===== config.mk =====
export PLATFORM = ihp-sg13g2
export DESIGN_NAME = ps2_key_event_gen
export DESIGN_NICKNAME = d
export VERILOG_FILES = /design/src/rtl/ps2_key_pkg.sv /design/src/rtl/ps2_evt_fifo.sv /design/src/rtl/ps2_key_event_gen.sv
export SDC_FILE = /design/constraint.sdc
export NUM_CORES = 1
export LEC_CHECK = 0
export BUFFER_PORTS_ARGS = -buffer_cell sg13g2_buf_2
export CORE_MARGIN = 20
export CORE_UTILIZATION = 30
export CTS_CLUSTER_DIAMETER = 80
export DETAILED_ROUTE_END_ITERATION = 8
export GPL_ROUTABILITY_DRIVEN = 1
export MAX_ROUTING_LAYER = Metal4
export SLEW_MARGIN = 5
export SYNTH_ARGS = -nofsm -noshare
export SYNTH_HDL_FRONTEND = slang
export SYNTH_HIERARCHICAL = 1
export SYNTH_SLANG_ARGS = --single-unit

===== constraint.sdc =====
create_clock -name clk -period 1.61 [get_ports clk]
set_input_delay 0.322 -clock clk [delete_from_list [all_inputs] [get_ports clk]]
set_output_delay 0.322 -clock clk [all_outputs]
set_load 0.005 [all_outputs]

===== src/rtl/ps2_key_pkg.sv =====
// Shared constants and types for the PS/2 key event generator.
// Key indices match the bit positions of the decoder's held-key level bus.
package ps2_key_pkg;

    localparam int KEY_NUM   = 6;
    localparam int KEY_UP    = 0;
    localparam int KEY_DOWN  = 1;
    localparam int KEY_LEFT  = 2;
    localparam int KEY_RIGHT = 3;
    localparam int KEY_ENTER = 4;
    localparam int KEY_SPACE = 5;

    localparam int EVT_W = 4;

    typedef enum logic [1:0] {
        ST_IDLE   = 2'd0,
        ST_DELAY  = 2'd1,
        ST_REPEAT = 2'd2
    } key_state_e;

    // Event word layout: {rpt, code[2:0]}
    function automatic logic [EVT_W-1:0] make_evt(input logic rpt, input logic [2:0] code);
        return {rpt, code};
    endfunction

endpackage


===== src/rtl/ps2_evt_fifo.sv =====
// Generic synchronous show-ahead FIFO; head word is visible while not empty.
// A push is refused when full even if the head is popped in the same cycle.
module ps2_evt_fifo #(
    parameter int WIDTH = 4,
    parameter int DEPTH = 4
) (
    input  logic             clk,
    input  logic             rst,
    input  logic             wr_valid,
    input  logic [WIDTH-1:0] wr_data,
    output logic             full,
    output logic             rd_valid,
    output logic [WIDTH-1:0] rd_data,
    input  logic             rd_ready
);

    localparam int AW = (DEPTH > 1) ? $clog2(DEPTH) : 1;

    logic [WIDTH-1:0] mem [DEPTH];
    logic [AW-1:0]    wr_ptr_reg, rd_ptr_reg;
    logic [AW:0]      count_reg;
    logic             empty;
    logic             do_push, do_pop;

    assign empty    = (count_reg == '0);
    assign full     = (count_reg == (AW+1)'(DEPTH));
    assign do_push  = wr_valid & ~full;
    assign do_pop   = rd_ready & ~empty;
    assign rd_valid = ~empty;
    // Stale storage is masked so the head reads as zero whenever empty.
    assign rd_data  = empty ? '0 : mem[rd_ptr_reg];

    always_ff @(posedge clk) begin
        if (do_push) begin
            mem[wr_ptr_reg] <= wr_data;
        end
    end

    always_ff @(posedge clk or negedge rst) begin
        if (!rst) begin
            wr_ptr_reg <= '0;
            rd_ptr_reg <= '0;
            count_reg  <= '0;
        end else begin
            if (do_push) begin
                wr_ptr_reg <= wr_ptr_reg + 1'b1;
            end
            if (do_pop) begin
                rd_ptr_reg <= rd_ptr_reg + 1'b1;
            end
            case ({do_push, do_pop})
                2'b10:   count_reg <= count_reg + 1'b1;
                2'b01:   count_reg <= count_reg - 1'b1;
                default: count_reg <= count_reg;
            endcase
        end
    end

endmodule


===== src/rtl/ps2_key_event_gen.sv =====
// Converts held-key levels into press and typematic repeat events, queued
// in a small FIFO through a per-key pending stage and fixed-priority arbiter.
module ps2_key_event_gen
    import ps2_key_pkg::*;
#(
    parameter int TICK_DIV    = 100000,
    parameter int DELAY_TICKS = 500,
    parameter int RATE_TICKS  = 100,
    parameter int FIFO_DEPTH  = 4
) (
    input  logic               clk,
    input  logic               rst,
    input  logic [KEY_NUM-1:0] key_lvl,
    output logic               evt_valid,
    output logic [EVT_W-1:0]   evt_data,
    input  logic               evt_ready,
    output logic               ovf,
    input  logic               ovf_clr
);

    localparam int TW      = (TICK_DIV > 1) ? $clog2(TICK_DIV) : 1;
    localparam int CNT_MAX = (DELAY_TICKS > RATE_TICKS) ? DELAY_TICKS : RATE_TICKS;
    localparam int CNT_W   = (CNT_MAX > 1) ? $clog2(CNT_MAX) : 1;

    logic [TW-1:0]      tick_cnt_reg;
    logic               tick;
    logic [KEY_NUM-1:0] prev_reg;
    logic [KEY_NUM-1:0] press;
    logic [KEY_NUM-1:0] evt, evt_rpt;
    logic [KEY_NUM-1:0] pend_reg, pend_next;
    logic [KEY_NUM-1:0] pend_rpt_reg, pend_rpt_next;
    logic [KEY_NUM-1:0] grant, drop, accept;
    logic               ovf_reg, ovf_next;
    logic               fifo_full;
    logic               push_req;
    logic [EVT_W-1:0]   push_data;

    assign tick  = (tick_cnt_reg == TW'(TICK_DIV - 1));
    assign press = key_lvl & ~prev_reg;

    always_ff @(posedge clk or negedge rst) begin
        if (!rst) begin
            tick_cnt_reg <= '0;
            prev_reg     <= '0;
        end else begin
            tick_cnt_reg <= tick ? '0 : tick_cnt_reg + 1'b1;
            prev_reg     <= key_lvl;
        end
    end

    generate
        for (genvar gi = 0; gi < KEY_NUM; gi++) begin : g_key
            key_state_e       state_reg, state_next;
            logic [CNT_W-1:0] cnt_reg, cnt_next;
            logic             evt_k, rpt_k;

            always_ff @(posedge clk or negedge rst) begin
                if (!rst) begin
                    state_reg <= ST_IDLE;
                    cnt_reg   <= '0;
                end else begin
                    state_reg <= state_next;
                    cnt_reg   <= cnt_next;
                end
            end

            // Release takes precedence over a tick arriving in the same cycle.
            always_comb begin
                state_next = state_reg;
                cnt_next   = cnt_reg;
                case (state_reg)
                    ST_IDLE: begin
                        if (press[gi]) begin
                            state_next = ST_DELAY;
                            cnt_next   = '0;
                        end
                    end
                    ST_DELAY: begin
                        if (!key_lvl[gi]) begin
                            state_next = ST_IDLE;
                        end else if (tick) begin
                            if (cnt_reg == CNT_W'(DELAY_TICKS - 1)) begin
                                state_next = ST_REPEAT;
                                cnt_next   = '0;
                            end else begin
                                cnt_next = cnt_reg + 1'b1;
                            end
                        end
                    end
                    ST_REPEAT: begin
                        if (!key_lvl[gi]) begin
                            state_next = ST_IDLE;
                        end else if (tick) begin
                            if (cnt_reg == CNT_W'(RATE_TICKS - 1)) begin
                                cnt_next = '0;
                            end else begin
                                cnt_next = cnt_reg + 1'b1;
                            end
                        end
                    end
                    default: begin
                        state_next = ST_IDLE;
                        cnt_next   = '0;
                    end
                endcase
            end

            always_comb begin
                evt_k = 1'b0;
                rpt_k = 1'b0;
                case (state_reg)
                    ST_IDLE: begin
                        evt_k = press[gi];
                    end
                    ST_DELAY: begin
                        if (key_lvl[gi] && tick && (cnt_reg == CNT_W'(DELAY_TICKS - 1))) begin
                            evt_k = 1'b1;
                            rpt_k = 1'b1;
                        end
                    end
                    ST_REPEAT: begin
                        if (key_lvl[gi] && tick && (cnt_reg == CNT_W'(RATE_TICKS - 1))) begin
                            evt_k = 1'b1;
                            rpt_k = 1'b1;
                        end
                    end
                    default: begin
                        evt_k = 1'b0;
                        rpt_k = 1'b0;
                    end
                endcase
            end

            assign evt[gi]     = evt_k;
            assign evt_rpt[gi] = rpt_k;
        end
    endgenerate

    // Lowest pending index wins; nothing is granted while the FIFO is full.
    always_comb begin
        grant     = '0;
        push_req  = 1'b0;
        push_data = '0;
        if (!fifo_full) begin
            for (int i = 0; i < KEY_NUM; i++) begin
                if (pend_reg[i] && !push_req) begin
                    push_req  = 1'b1;
                    grant[i]  = 1'b1;
                    push_data = make_evt(pend_rpt_reg[i], 3'(i));
                end
            end
        end
    end

    // A dropped event leaves the older pending entry (and its rpt flag) intact.
    assign drop      = evt & pend_reg & ~grant;
    assign accept    = evt & ~drop;
    assign pend_next = accept | (pend_reg & ~grant);

    always_comb begin
        pend_rpt_next = pend_rpt_reg;
        for (int i = 0; i < KEY_NUM; i++) begin
            if (accept[i]) begin
                pend_rpt_next[i] = evt_rpt[i];
            end
        end
        if (|drop) begin
            ovf_next = 1'b1;
        end else if (ovf_clr) begin
            ovf_next = 1'b0;
        end else begin
            ovf_next = ovf_reg;
        end
    end

    always_ff @(posedge clk or negedge rst) begin
        if (!rst) begin
            pend_reg     <= '0;
            pend_rpt_reg <= '0;
            ovf_reg      <= 1'b0;
        end else begin
            pend_reg     <= pend_next;
            pend_rpt_reg <= pend_rpt_next;
            ovf_reg      <= ovf_next;
        end
    end

    assign ovf = ovf_reg;

    ps2_evt_fifo #(
        .WIDTH (EVT_W),
        .DEPTH (FIFO_DEPTH)
    ) u_fifo (
        .clk      (clk),
        .rst      (rst),
        .wr_valid (push_req),
        .wr_data  (push_data),
        .full     (fifo_full),
        .rd_valid (evt_valid),
        .rd_data  (evt_data),
        .rd_ready (evt_ready)
    );

endmodule


# Yosys cells after proc, flatten, opt, wreduce, memory -nomap -nowiden
# Memory sizes are Yosys's and may differ from the RTL's.
# Cells that the tools add are included.
# totals
ff_bits,109
latchBits,0
ramBits,16
romBits,0
output_inout_bits,6
wordCells,316
memories,1
# op_classes
addsub,11
multipliers,0
n_div,0
magnitude_cmp,0
n_eq_ne,76
shift,0
n_mux,140
bitwise,13
reduce_logical,50
# mem_list
memory,depth,width,rd,rd_ports_with_merged_regs,write_ports,line,text
u_fifo.mem,4,4,1,0,1,ps2_evt_fifo.sv:19,logic [WIDTH-1:0] mem [DEPTH];
# ops
operator,n
9-bit 2-to-1 mux,42
9-bit case mux with 3 select lines,6
"2-bit inequality test, second input constant",36
2-bit 2-to-1 mux,30
"9-bit by 1-bit adder with 9-bit output, second input constant",6
"9-bit by 7-bit equality test with 1-bit output, second input constant",6
"9-bit equality test, second input constant",6
"3-bit inequality test, second input constant",12
2-bit case mux with 3 select lines,6
1-bit 2-to-1 mux,33
4-bit 2-to-1 mux,8
6-bit bitwise AND,5
5-bit AND reduction,6
4-bit AND reduction,6
1-bit logical AND,23
6-bit inverter,3
1-bit case mux with 3 select lines,6
"17-bit by 1-bit adder with 17-bit output, second input constant",1
"17-bit equality test, second input constant",1
17-bit 2-to-1 mux,1
"2-bit by 1-bit equality test with 1-bit output, second input constant",7
"2-bit equality test, second input constant",7
2-bit logical NOT,6
1-bit case mux with 2 select lines,6
other kinds (13),21

# Longest topological paths before layout
# Gate-level depths: netlist (run 1).
# depth
ltp_word,27
depth_mapped,10
mapped_depth_nobuf,9

# Cells and area by module
# Netlist (run 1), hierarchy kept.
# by_module_without_submodules
mod,instances,cells_per_inst,area_per_inst_um2
ps2_key_event_gen,1,699,10731.8
ps2_evt_fifo,1,93,2115.6

# Worst setup path after synthesis (run 1)
# No wires, ideal clock.
# synth_path
path_kind,reg2reg
start,register tick_cnt_reg[5]
end,register g_key[0].cnt_reg[5]
setup_ns,0.127
arrival_time_ns,1.269
path_slack_ns,0.214
stages_incl_launch_ff,10
path_buffers,3
cell_sequence,dfrbpq_1 -> buf_8 -> or4_1 -> or3_1 -> buf_4 -> nor4_2 -> a21oi_2 -> buf_4 -> or2_1 -> o21ai_1
# synth_via
elab_chain_len,3
elab_cells_between_ends,4
classes_between,3 x eq/ne; 1 x reduce/logical
# synth_lines
element,line,text
from (decl),ps2_key_event_gen.sv:25,logic [TW-1:0] tick_cnt_reg;
from (signal assigned),ps2_key_event_gen.sv:46,tick_cnt_reg <= tick ? '0 : tick_cnt_reg + 1'b1;
17-bit equality test *,ps2_key_event_gen.sv:38,assign tick = (tick_cnt_reg == TW'(TICK_DIV - 1));
2-bit inequality test (no line),--,
5-bit AND reduction (no line) *,--,
to (signal assigned),ps2_key_event_gen.sv:63,cnt_reg <= cnt_next;
to (decl),ps2_key_event_gen.sv:54,"logic [CNT_W-1:0] cnt_reg, cnt_next;"
# Mark *: on every way between the ends. The rest lies on a longest branch, timed or not.
# A chain may end at the register's enable or synchronous reset.

# Worst setup path after layout (run 1)
# layout_path
start,register tick_cnt_reg[1]
end,register g_key[0].cnt_reg[8]
# The elaborated chain is that of the path after synthesis.

==> flow_summary.ini, run 1 <==
[logic_synthesis]
synth-simple-area-share = 0.289
synthFlopType = dfrbpq_1
ys_types = 40
synth_comb_area_leader = simple AND/OR/NAND/NOR gates
ys_seq_area_frac = 0.477
avgSynthCellArea_um2 = 16.2
syn-cell-area_um2 = 12800
synth_xor_area_frac = 0.0294
ys_ff_latch = 125
synthMuxAreaShare = 0.0388
synth_compound_area_frac = 0.121
synth_warnings = 4
syn-instance-count = 792

[die]
dieArea_um2 = 61000
io_pins = 16
initial_core_util = 0.305
core.rowCount = 54
coreArea_um2 = 42100
die_w_um = 247
die_h_um = 247
taps = 0

[status]
outcome = finished with violations
failed_checks = max-fanout violations

[route]
wl_metal2_um = 10900
dr.pass1.iters = 4
routed_wl_um = 20700
postRouteAntennaNets = 0
routed-wl-metal3_um = 9390
drtIter0Drc = 244
wl_metal4_um = 409
viasPerCell = 6.31
drc = 0
route.vias.total = 5603
wl_per_cell_um = 23.3

[cts]
hold_buffers = 0
tritoncts = done
cts_root_buf = buf_8
cts_num_sinks = 125
cts.clk_slew.worst_paths_ns = 0.02
clkLatencyLatePin_ns = 0.37
clock_path_buffers = 3
ctsHtreeMaxLevel = 5
numCtsBuffers = 49

[timing]
rsz0062_at_grt = no
hold_slack_ns = 0.0622
worst_pin_slew_ns = 0.321
finalCritPeriodShare = 0.934
setup_viol = 0
final_max_slew_viol_count = 0
drv_fanout = 1
fmax_mhz = 665
tns_ns = 0
skew_ns = 0.00413
hold_violations = 0
fin_ws_ns = 0.107
fin_crit_ns = 1.50
slew_headroom = 0.872

[placed_design]
place_congestion = 0.564
dpl-instance-area_um2 = 13100
hpwl_um = 15100
place.port_buffers = 15
dp_worst_setup_slack_ns = 0.0831

[global_routing]
grt_overflow = 0
grt_max_degree = 17
grt_pass1_wl_um = 34500
grt_pass1_vias = 5812
antenna_found_initial = 0
grt_usage = 0.0650

[min_path]
hp-start = key_lvl[4]
hold_class = in -> reg
hold_depth = 1

[critical_path]
crit_family = simple AND/OR/NAND/NOR gates
cp-end-kind = flop
cp_slowest_cell = nor4_2
path_buf_inv = 2
arrival_ns = 1.75
crit_start = tick_cnt_reg[1]
crit_cells = 8
path_common_cell = o21ai_1
reg2reg_depth = 8
max_stage_delay_ns = 0.27
crit_fanout = 8
crit_type = reg -> reg
cp-start-kind = flop
reg2reg_from = tick_cnt_reg[1]
worstPathRequired_ns = 1.85
path_cells = and4_1 -> nand2_2 -> nor4_2 -> a21oi_2 -> buf_2 -> buf_1 -> o21ai_1 -> o21ai_1

[layout]
largest_reg_flops = 54
final_area_um2 = 14600
drive_gt1_frac = 0.104
final_common_cell = dfrbpq_1
diodes = 0
finalNetCount = 897
area_growth_pct = 14.0
layout_common_cells = dfrbpq_1 (125), o21ai_1 (87), nand2_1 (61)

[power]
vdd_ir_drop_max_uv = 38400
p_leak_nw = 1800
power_density_nw_per_um2 = 710

[run]
drv_cap = 0
-- Yosys cell counts, types with 5 or more instances --
cell type,instances,area [um2]
or2_1,15,136
nand4_1,20,218
or4_1,5,72.6
inv_1,20,109
o21ai_1,87,789
nand3_1,45,408
nor2_1,60,435
a21o_1,12,152
a22oi_1,10,108
nor4_1,6,65.3
xnor2_1,15,218
a221oi_1,7,102
xor2_1,11,160
nor2b_1,28,254
a21oi_1,40,363
dfrbpq_1,125,6120
nor4_2,5,109
and2_1,27,245
nor3_1,21,191
nand3b_1,19,241
nand2_1,61,443
mux2_1,18,327
nand2b_1,33,299
and4_1,12,174
and3_1,11,140
or3_1,12,152
buf_2,6,54.4
buf_1,34,247
-- routing by layer --
metal | part of all wire | vias to the layer above | GRT usage
Metal4 | 0.020 | 0 | 0
Metal5 | 0 | - | -
Metal1 | - | 3052 | -
Metal2 | 0.53 | 2477 | 0.112
Metal3 | 0.45 | 74 | 0.0787
-- cell type report --
| type | count | area [um2] |
|---|---|---|
| clock buffers | 49 | 1500 |
| fillers | 2712 | 27500 |
| tie cells | 16 | 116 |
| multi-input cells | 597 | 6160 |
| repair buffers | 77 | 608 |
| clock inverters | 3 | 16.3 |
| inverters | 21 | 120 |
| flip-flops and latches | 125 | 6120 |
-- power breakdown --
group	internal, W	switching, W	total, W
Combinational	0.000688	0.000589	0.00128
Sequential	0.00476	0.000251	0.00501
Clock	0.00294	0.00116	0.00411
-- worst reg2reg max path: cells and delay by family, from the launching register on --
family | cells | stage delay, ns
simple gates | 3 | 0.63
compound gates | 3 | 0.30
buf+inv | 2 | 0.23
flops | 1 | 0.21
-- through the flow --
step	utilization	std cells	total power, W
after floorplan	-	807	0.00601
after detailed placement	0.311	835	0.00633
after global routing	0.348	888	0.0108
after CTS	0.347	887	0.0105
final	0.348	888	0.0104
after global placement	0.311	835	0.00631
-- logic make-up after synthesis --
group	count (synthesis)
xor gates and xnor gates	26
muxes	23
other	1
AOI/OAI and AO/OA	159
DFF	125
and+or+nand+nor	389
buffers and inverters	69
-- path summary, 6_finish.rpt --
check                      slack (ns)                    end
setup / recovery                 0.11    g_key[0].cnt_reg[8]
hold / removal                   0.06            prev_reg[4]
setup reg to reg                 0.11    g_key[0].cnt_reg[8]
hold reg to reg                  0.28        tick_cnt_reg[3]
max in group asynchronous        0.87        tick_cnt_reg[0]
min in group asynchronous        0.22  g_key[1].state_reg[0]
-- repair_timing --
action | 4_1_cts | 5_1_grt
setup endpoints to repair | 0 | 9
resized for setup | 0 | 4
setup buffers | 0 | 1
No activity file was read; power rests on OpenSTA's default activity.
==> run 2: changes to the inputs <==
--- a/config.mk
+++ b/config.mk
@@ -12,7 +12,7 @@
 export DETAILED_ROUTE_END_ITERATION = 8
 export GPL_ROUTABILITY_DRIVEN = 1
 export MAX_ROUTING_LAYER = Metal4
-export SLEW_MARGIN = 5
+export SLEW_MARGIN = 20
 export SYNTH_ARGS = -nofsm -noshare
 export SYNTH_HDL_FRONTEND = slang
 export SYNTH_HIERARCHICAL = 1
==> constraint.sdc (replaced) <==
create_clock -name clk -period 1.85 [get_ports clk]
set_input_delay 0.37 -clock clk [delete_from_list [all_inputs] [get_ports clk]]
set_output_delay 0.37 -clock clk [all_outputs]
set_load 0.005 [all_outputs]
==> run 2 against run 1 <==
- register-to-register slack better by 0.06 ns
- largest power group unchanged
- power shrank 13%
- core utilization fell by 0.43 points
- largest cell class unchanged
- worst hold slack improved by 0.046 ns
- the flow still finishes with violations (max-fanout violations)
==> flow_summary.ini, run 2 (synthesis results as in run 1) <==
[layout]
fill_cells = 2679
final_common_cell = dfrbpq_1
finalNetCount = 876
area_growth_pct = 12.6
diodes = 0
largest_reg_flops = 54
drive_gt1_frac = 0.100
layout_common_cells = dfrbpq_1 (125), o21ai_1 (87), nand2_1 (61)
instances_no_fill = 867

[route]
routed_wl_um = 20700
route.vias.total = 5714
drtIter0Drc = 274
viasPerCell = 6.59
wl_per_cell_um = 23.9
dr.pass1.iters = 4
postRouteAntennaNets = 0
drc = 0

[global_routing]
grt_pass1_wl_um = 35000
grt_overflow = 0
grt_max_degree = 17
grt_usage = 0.0657
grt_pass1_vias = 5869
antenna_found_initial = 0

[cts]
cts_num_sinks = 125
tritoncts = done
cts.clk_slew.worst_paths_ns = 0.02
cts_resized = 0
ctsHtreeMaxLevel = 5
clkLatencyLatePin_ns = 0.38
hold_buffers = 0
clock_path_buffers = 3
cts_root_buf = buf_8
post-cts-setup-buffers = 0
numCtsBuffers = 49

[power]
finalPower_w = 0.00904
power_frac_seq = 0.485
vdd_ir_drop_max_uv = 19000
switching_share = 0.193
clock_power_share = 0.394
p_leak_nw = 1810
power_density_nw_per_um2 = 625
power_switching_w = 0.00174
p_int_w = 0.00729
combPwrFrac = 0.121

[critical_path]
cp-start-kind = flop
worstPathRequired_ns = 2.10
crit_type = reg -> reg
cp-end-kind = flop
r2r_setup_slack_ns = 0.16
arrival_ns = 1.94
crit_fanout = 8

[placed_design]
place_congestion = 0.565
place_inst = 815
place.port_buffers = 15
hpwl_um = 15100
dp_worst_setup_slack_ns = 0.173

[timing]
worst_pin_slew_ns = 0.338
finalCritPeriodShare = 0.911
hold_violations = 0
fin_ws_ns = 0.165
rsz0062_at_grt = no
fmax_mhz = 593
setup_viol = 0
final_max_slew_viol_count = 0
drv_fanout = 1
slew_headroom = 0.865
skew_ns = 0.0145
tns_ns = 0
fin_crit_ns = 1.69

[die]
dieArea_um2 = 61000
initial_core_util = 0.305
io_pins = 16
die_w_um = 247
die_h_um = 247
coreArea_um2 = 42100
core.rowCount = 54
taps = 0

[min_path]
hold_class = in -> reg

[run]
drv_cap = 0

[status]
failed_checks = max-fanout violations
outcome = finished with violations
## run 2: cell types whose count changed in the layout (fill, tap and decap cells not counted)
cell / before / now
buf_1: 56 / 37
buf_4: 2 / 0
nor4_1: 5 / 6
nor4_2: 6 / 5
or2_1: 14 / 15
or2_2: 1 / 0
or3_1: 11 / 12
or3_2: 1 / 0
## run 2: path summary, 6_finish.rpt
| path | start | end | cells after the start |
|---|---|---|---|
| max in group asynchronous | rst | g_key[2].cnt_reg[7] | 3 |
| min in group asynchronous | rst | g_key[1].cnt_reg[1] | 1 |
| worst max-delay path | tick_cnt_reg[5] | g_key[0].cnt_reg[5] | 8 |
| worst max register to register | tick_cnt_reg[5] | g_key[0].cnt_reg[5] | 8 |
| worst min register to register | tick_cnt_reg[3] | tick_cnt_reg[3] | 1 |
| worst min-delay path | key_lvl[4] | prev_reg[4] | 1 |
## run 2: layout make-up
type	count	area [um2]	area share
Multi-Input combinational cell	597	6140	0.425
Tie cell	16	116	0.00803
Inverter	21	120	0.00828
Timing Repair Buffer	56	441	0.0305
Clock buffer	49	1500	0.104
Sequential cell	125	6120	0.423
Clock inverter	3	16.3	0.00113
## run 2: routing by layer
| metal | vias to the layer above | wire, um | global-route usage |
|---|---|---|---|
| Metal1 | 3019 | - | - |
| Metal4 | 0 | 349 | 0 |
| Metal5 | - | 0 | - |
| Metal3 | 77 | 9650 | 0.0791 |
| Metal2 | 2618 | 10700 | 0.114 |
## run 2: worst max-delay path: stages (launching register included)
cell	delay, ns
dfrbpq_1	0.21
or4_1	0.24
or3_1	0.28
nor4_2	0.25
a21oi_2	0.14
buf_1	0.17
buf_1	0.11
o21ai_1	0.11
o21ai_1	0.06
## run 2: per-stage QoR
step / utilization / hold WS, ns / instance area (um2)
2_1_floorplan: - / 0.259 / 13000
3_3_place_gp: 0.307 / 0.274 / 12900
3_5_place_dp: 0.307 / 0.274 / 12900
4_1_cts: 0.343 / 0.0833 / 14500
5_1_grt: 0.343 / 0.0779 / 14500
6_report: 0.343 / 0.108 / 14500
## run 2: power by group through the flow
stage          sequential (W)  clock [W]  combinational (W)
2_1_floorplan         0.00430          0           0.000928
3_3_place_gp          0.00439          0            0.00108
3_5_place_dp          0.00441          0            0.00110
4_1_cts               0.00438    0.00361            0.00111
5_1_grt               0.00441    0.00377            0.00122
6_report              0.00438    0.00356            0.00109
==> run 3: changes to the inputs <==
--- a/config.mk
+++ b/config.mk
@@ -15,5 +15,4 @@
 export SLEW_MARGIN = 20
 export SYNTH_ARGS = -nofsm -noshare
 export SYNTH_HDL_FRONTEND = slang
-export SYNTH_HIERARCHICAL = 1
 export SYNTH_SLANG_ARGS = --single-unit
==> run 3 against run 2 <==
- the run still ends with max-fanout violations unresolved
- clock skew fell by 0.0080 ns
- design area rose by 1.3%
- clock power barely moved
- register-to-register slack barely moved
- sequential power fell by 4.6%
- critical endpoint is now g_key[2].cnt_reg[7]
- non-clock buffer count rose by 7
- largest cell class unchanged
- area after synthesis rose by 2.6%
- core utilization barely moved
- global-route usage rose by 0.093 points
- fmax fell by 0.73%
==> flow_summary.ini, run 3 <==
[critical_path]
cp-start-kind = flop
crit_fanout = 8
path_cells = and4_1 -> nand2_2 -> buf_1 -> nor4_1 -> nor3_2 -> buf_1 -> or3_1 -> a21oi_1
crit_family = simple AND/OR/NAND/NOR gates
cp-end-kind = flop
worstPathRequired_ns = 2.09
arrival_ns = 1.94
path_common_cell = buf_1
cp_slowest_cell = and4_1
max_stage_delay_ns = 0.24
crit_type = reg -> reg
reg2reg_depth = 8
crit_cells = 8
path_buf_inv = 2

[timing]
final_max_slew_viol_count = 0
drv_fanout = 1
tns_ns = 0
setup_viol = 0
fin_crit_ns = 1.70
skew_ns = 0.00651
rsz0062_at_grt = no
slew_headroom = 0.847
worst_pin_slew_ns = 0.385
hold_violations = 0
finalCritPeriodShare = 0.918
fmax_mhz = 589

[power]
power_density_nw_per_um2 = 589
p_leak_nw = 1830
vdd_ir_drop_max_uv = 5990

[die]
io_pins = 16
taps = 0
core.rowCount = 54
die_w_um = 250
dieArea_um2 = 62300
coreArea_um2 = 42700
die_h_um = 250
initial_core_util = 0.309

[cts]
clock_path_buffers = 3
hold_buffers = 0
cts.clk_slew.worst_paths_ns = 0.02
cts_num_sinks = 125
ctsHtreeMaxLevel = 5
post-cts-setup-buffers = 0
cts_root_buf = buf_8
tritoncts = done
clkLatencyLatePin_ns = 0.37
cts_resized = 0
numCtsBuffers = 49

[logic_synthesis]
ys_seq_area_frac = 0.465
ys_top_cells_by_area = dfrbpq_1 (46%), o21ai_1 (6.0%), nor2_1 (3.7%)
ys_ff_latch = 125
synth-simple-area-share = 0.274
synth_comb_area_leader = simple AND/OR/NAND/NOR gates
synth_xor_area_frac = 0.0352
synthFlopType = dfrbpq_1
avgSynthCellArea_um2 = 16.0
synth_common_cells = dfrbpq_1 (125), o21ai_1 (87), nor2_1 (68), nand2_1 (52), a21oi_1 (48)
syn-cell-area_um2 = 13200
ys_types = 38
yosysMostFrequentCell = dfrbpq_1
yosysTopAreaCell = dfrbpq_1
syn-instance-count = 822
synth_warnings = 1
synth_compound_area_frac = 0.130
synth_top_area_frac = 0.465
synthMuxAreaShare = 0.0350

[placed_design]
place.port_buffers = 15
hpwl_um = 16000
place_congestion = 0.565
place_inst = 830

[run]
drv_cap = 0

[layout]
finalNetCount = 891
seqCellArea_um2 = 6120
area_growth_pct = 11.2
drive_gt1_frac = 0.0975
diodes = 0
multiInputGateArea_um2 = 6260
layout_common_cells = dfrbpq_1 (125), o21ai_1 (87), nor2_1 (68)
largest_reg_flops = 54
fill_cells = 2733
utilization = 0.343
instances_no_fill = 882
final_common_cell = dfrbpq_1

[global_routing]
grt_usage = 0.0666
grt_pass1_wl_um = 35900
grt_pass1_vias = 5951
antenna_found_initial = 0
grt_overflow = 0
grt_max_degree = 17

[route]
route.vias.total = 5804
dr.pass1.iters = 4
postRouteAntennaNets = 0
drc = 0
routed_wl_um = 22000
wl_metal2_um = 11500
wl_per_cell_um = 24.9
viasPerCell = 6.58
wl_metal4_um = 389
drtIter0Drc = 356
routed-wl-metal3_um = 10100

[status]
outcome = finished with violations
failed_checks = max-fanout violations

[min_path]
hold_class = in -> reg
hold_depth = 1
-- run 3: cell types whose count changed after synthesis, sizes merged, moves of 8 or more --
cell	before	now
buf	48	70
nand2b	34	16
nand3	45	28
and2	27	41
nand2	63	54
or3	12	21
nor2	61	69
nor2b	29	21
-- run 3: per-stage QoR --
step           instance area, um2  setup slack (ns)  total power (W)  hold WS [ns]
2_1_floorplan               13300             0.483          0.00486         0.259
3_3_place_gp                13100             0.249          0.00508         0.275
3_5_place_dp                13100             0.183          0.00510         0.278
4_1_cts                     14700             0.165          0.00869         0.109
5_1_grt                     14700            0.0199          0.00895        0.0966
6_report                    14700             0.152          0.00864         0.125
-- run 3: cell families (layout without fill, tap and decap cells) --
| group | count (synthesis) | after routing |
|---|---|---|
| DFF | 125 | 125 |
| and+or+nand+nor | 373 | 373 |
| muxes | 21 | 21 |
| other | 1 | 16 |
| buffers and inverters | 96 | 141 |
| xor gates and xnor gates | 32 | 32 |
| AOI/OAI and AO/OA | 174 | 174 |
-- run 3: layout make-up --
type                            instances  share of cell area
Clock buffer                           49               0.103
Tie cell                               16             0.00792
Clock inverter                          3             0.00111
Multi-Input combinational cell        600               0.427
Inverter                               26             0.00966
Sequential cell                       125               0.418
Timing Repair Buffer                   63              0.0339
-- run 3: routing by layer --
metal   up-vias  global-route usage  part of all wire
Metal2     2624               0.116              0.52
Metal4        0                   0             0.018
Metal3      100              0.0800              0.46
Metal1     3080                   -                 -
Metal5        -                   -                 0
-- run 3: worst paths after layout --
| kind | from | to | slack, ns |
|---|---|---|---|
| min | key_lvl[1] | prev_reg[1] | 0.12 |
| max reg2reg | tick_cnt_reg[0] | g_key[2].cnt_reg[7] | 0.15 |
| min in group asynchronous | rst | g_key[3].state_reg[1] | 0.28 |
| max | tick_cnt_reg[0] | g_key[2].cnt_reg[7] | 0.15 |
| min reg2reg | g_key[1].state_reg[1] | g_key[1].cnt_reg[0] | 0.29 |
| max in group asynchronous | rst | tick_cnt_reg[6] | 1.09 |
-- run 3: power breakdown --
part / internal [W] / switching, W
logic: 0.000476 / 0.000411
registers: 0.00401 / 0.000169
clock network: 0.00256 / 0.00101
total: 0.00705 / 0.00159
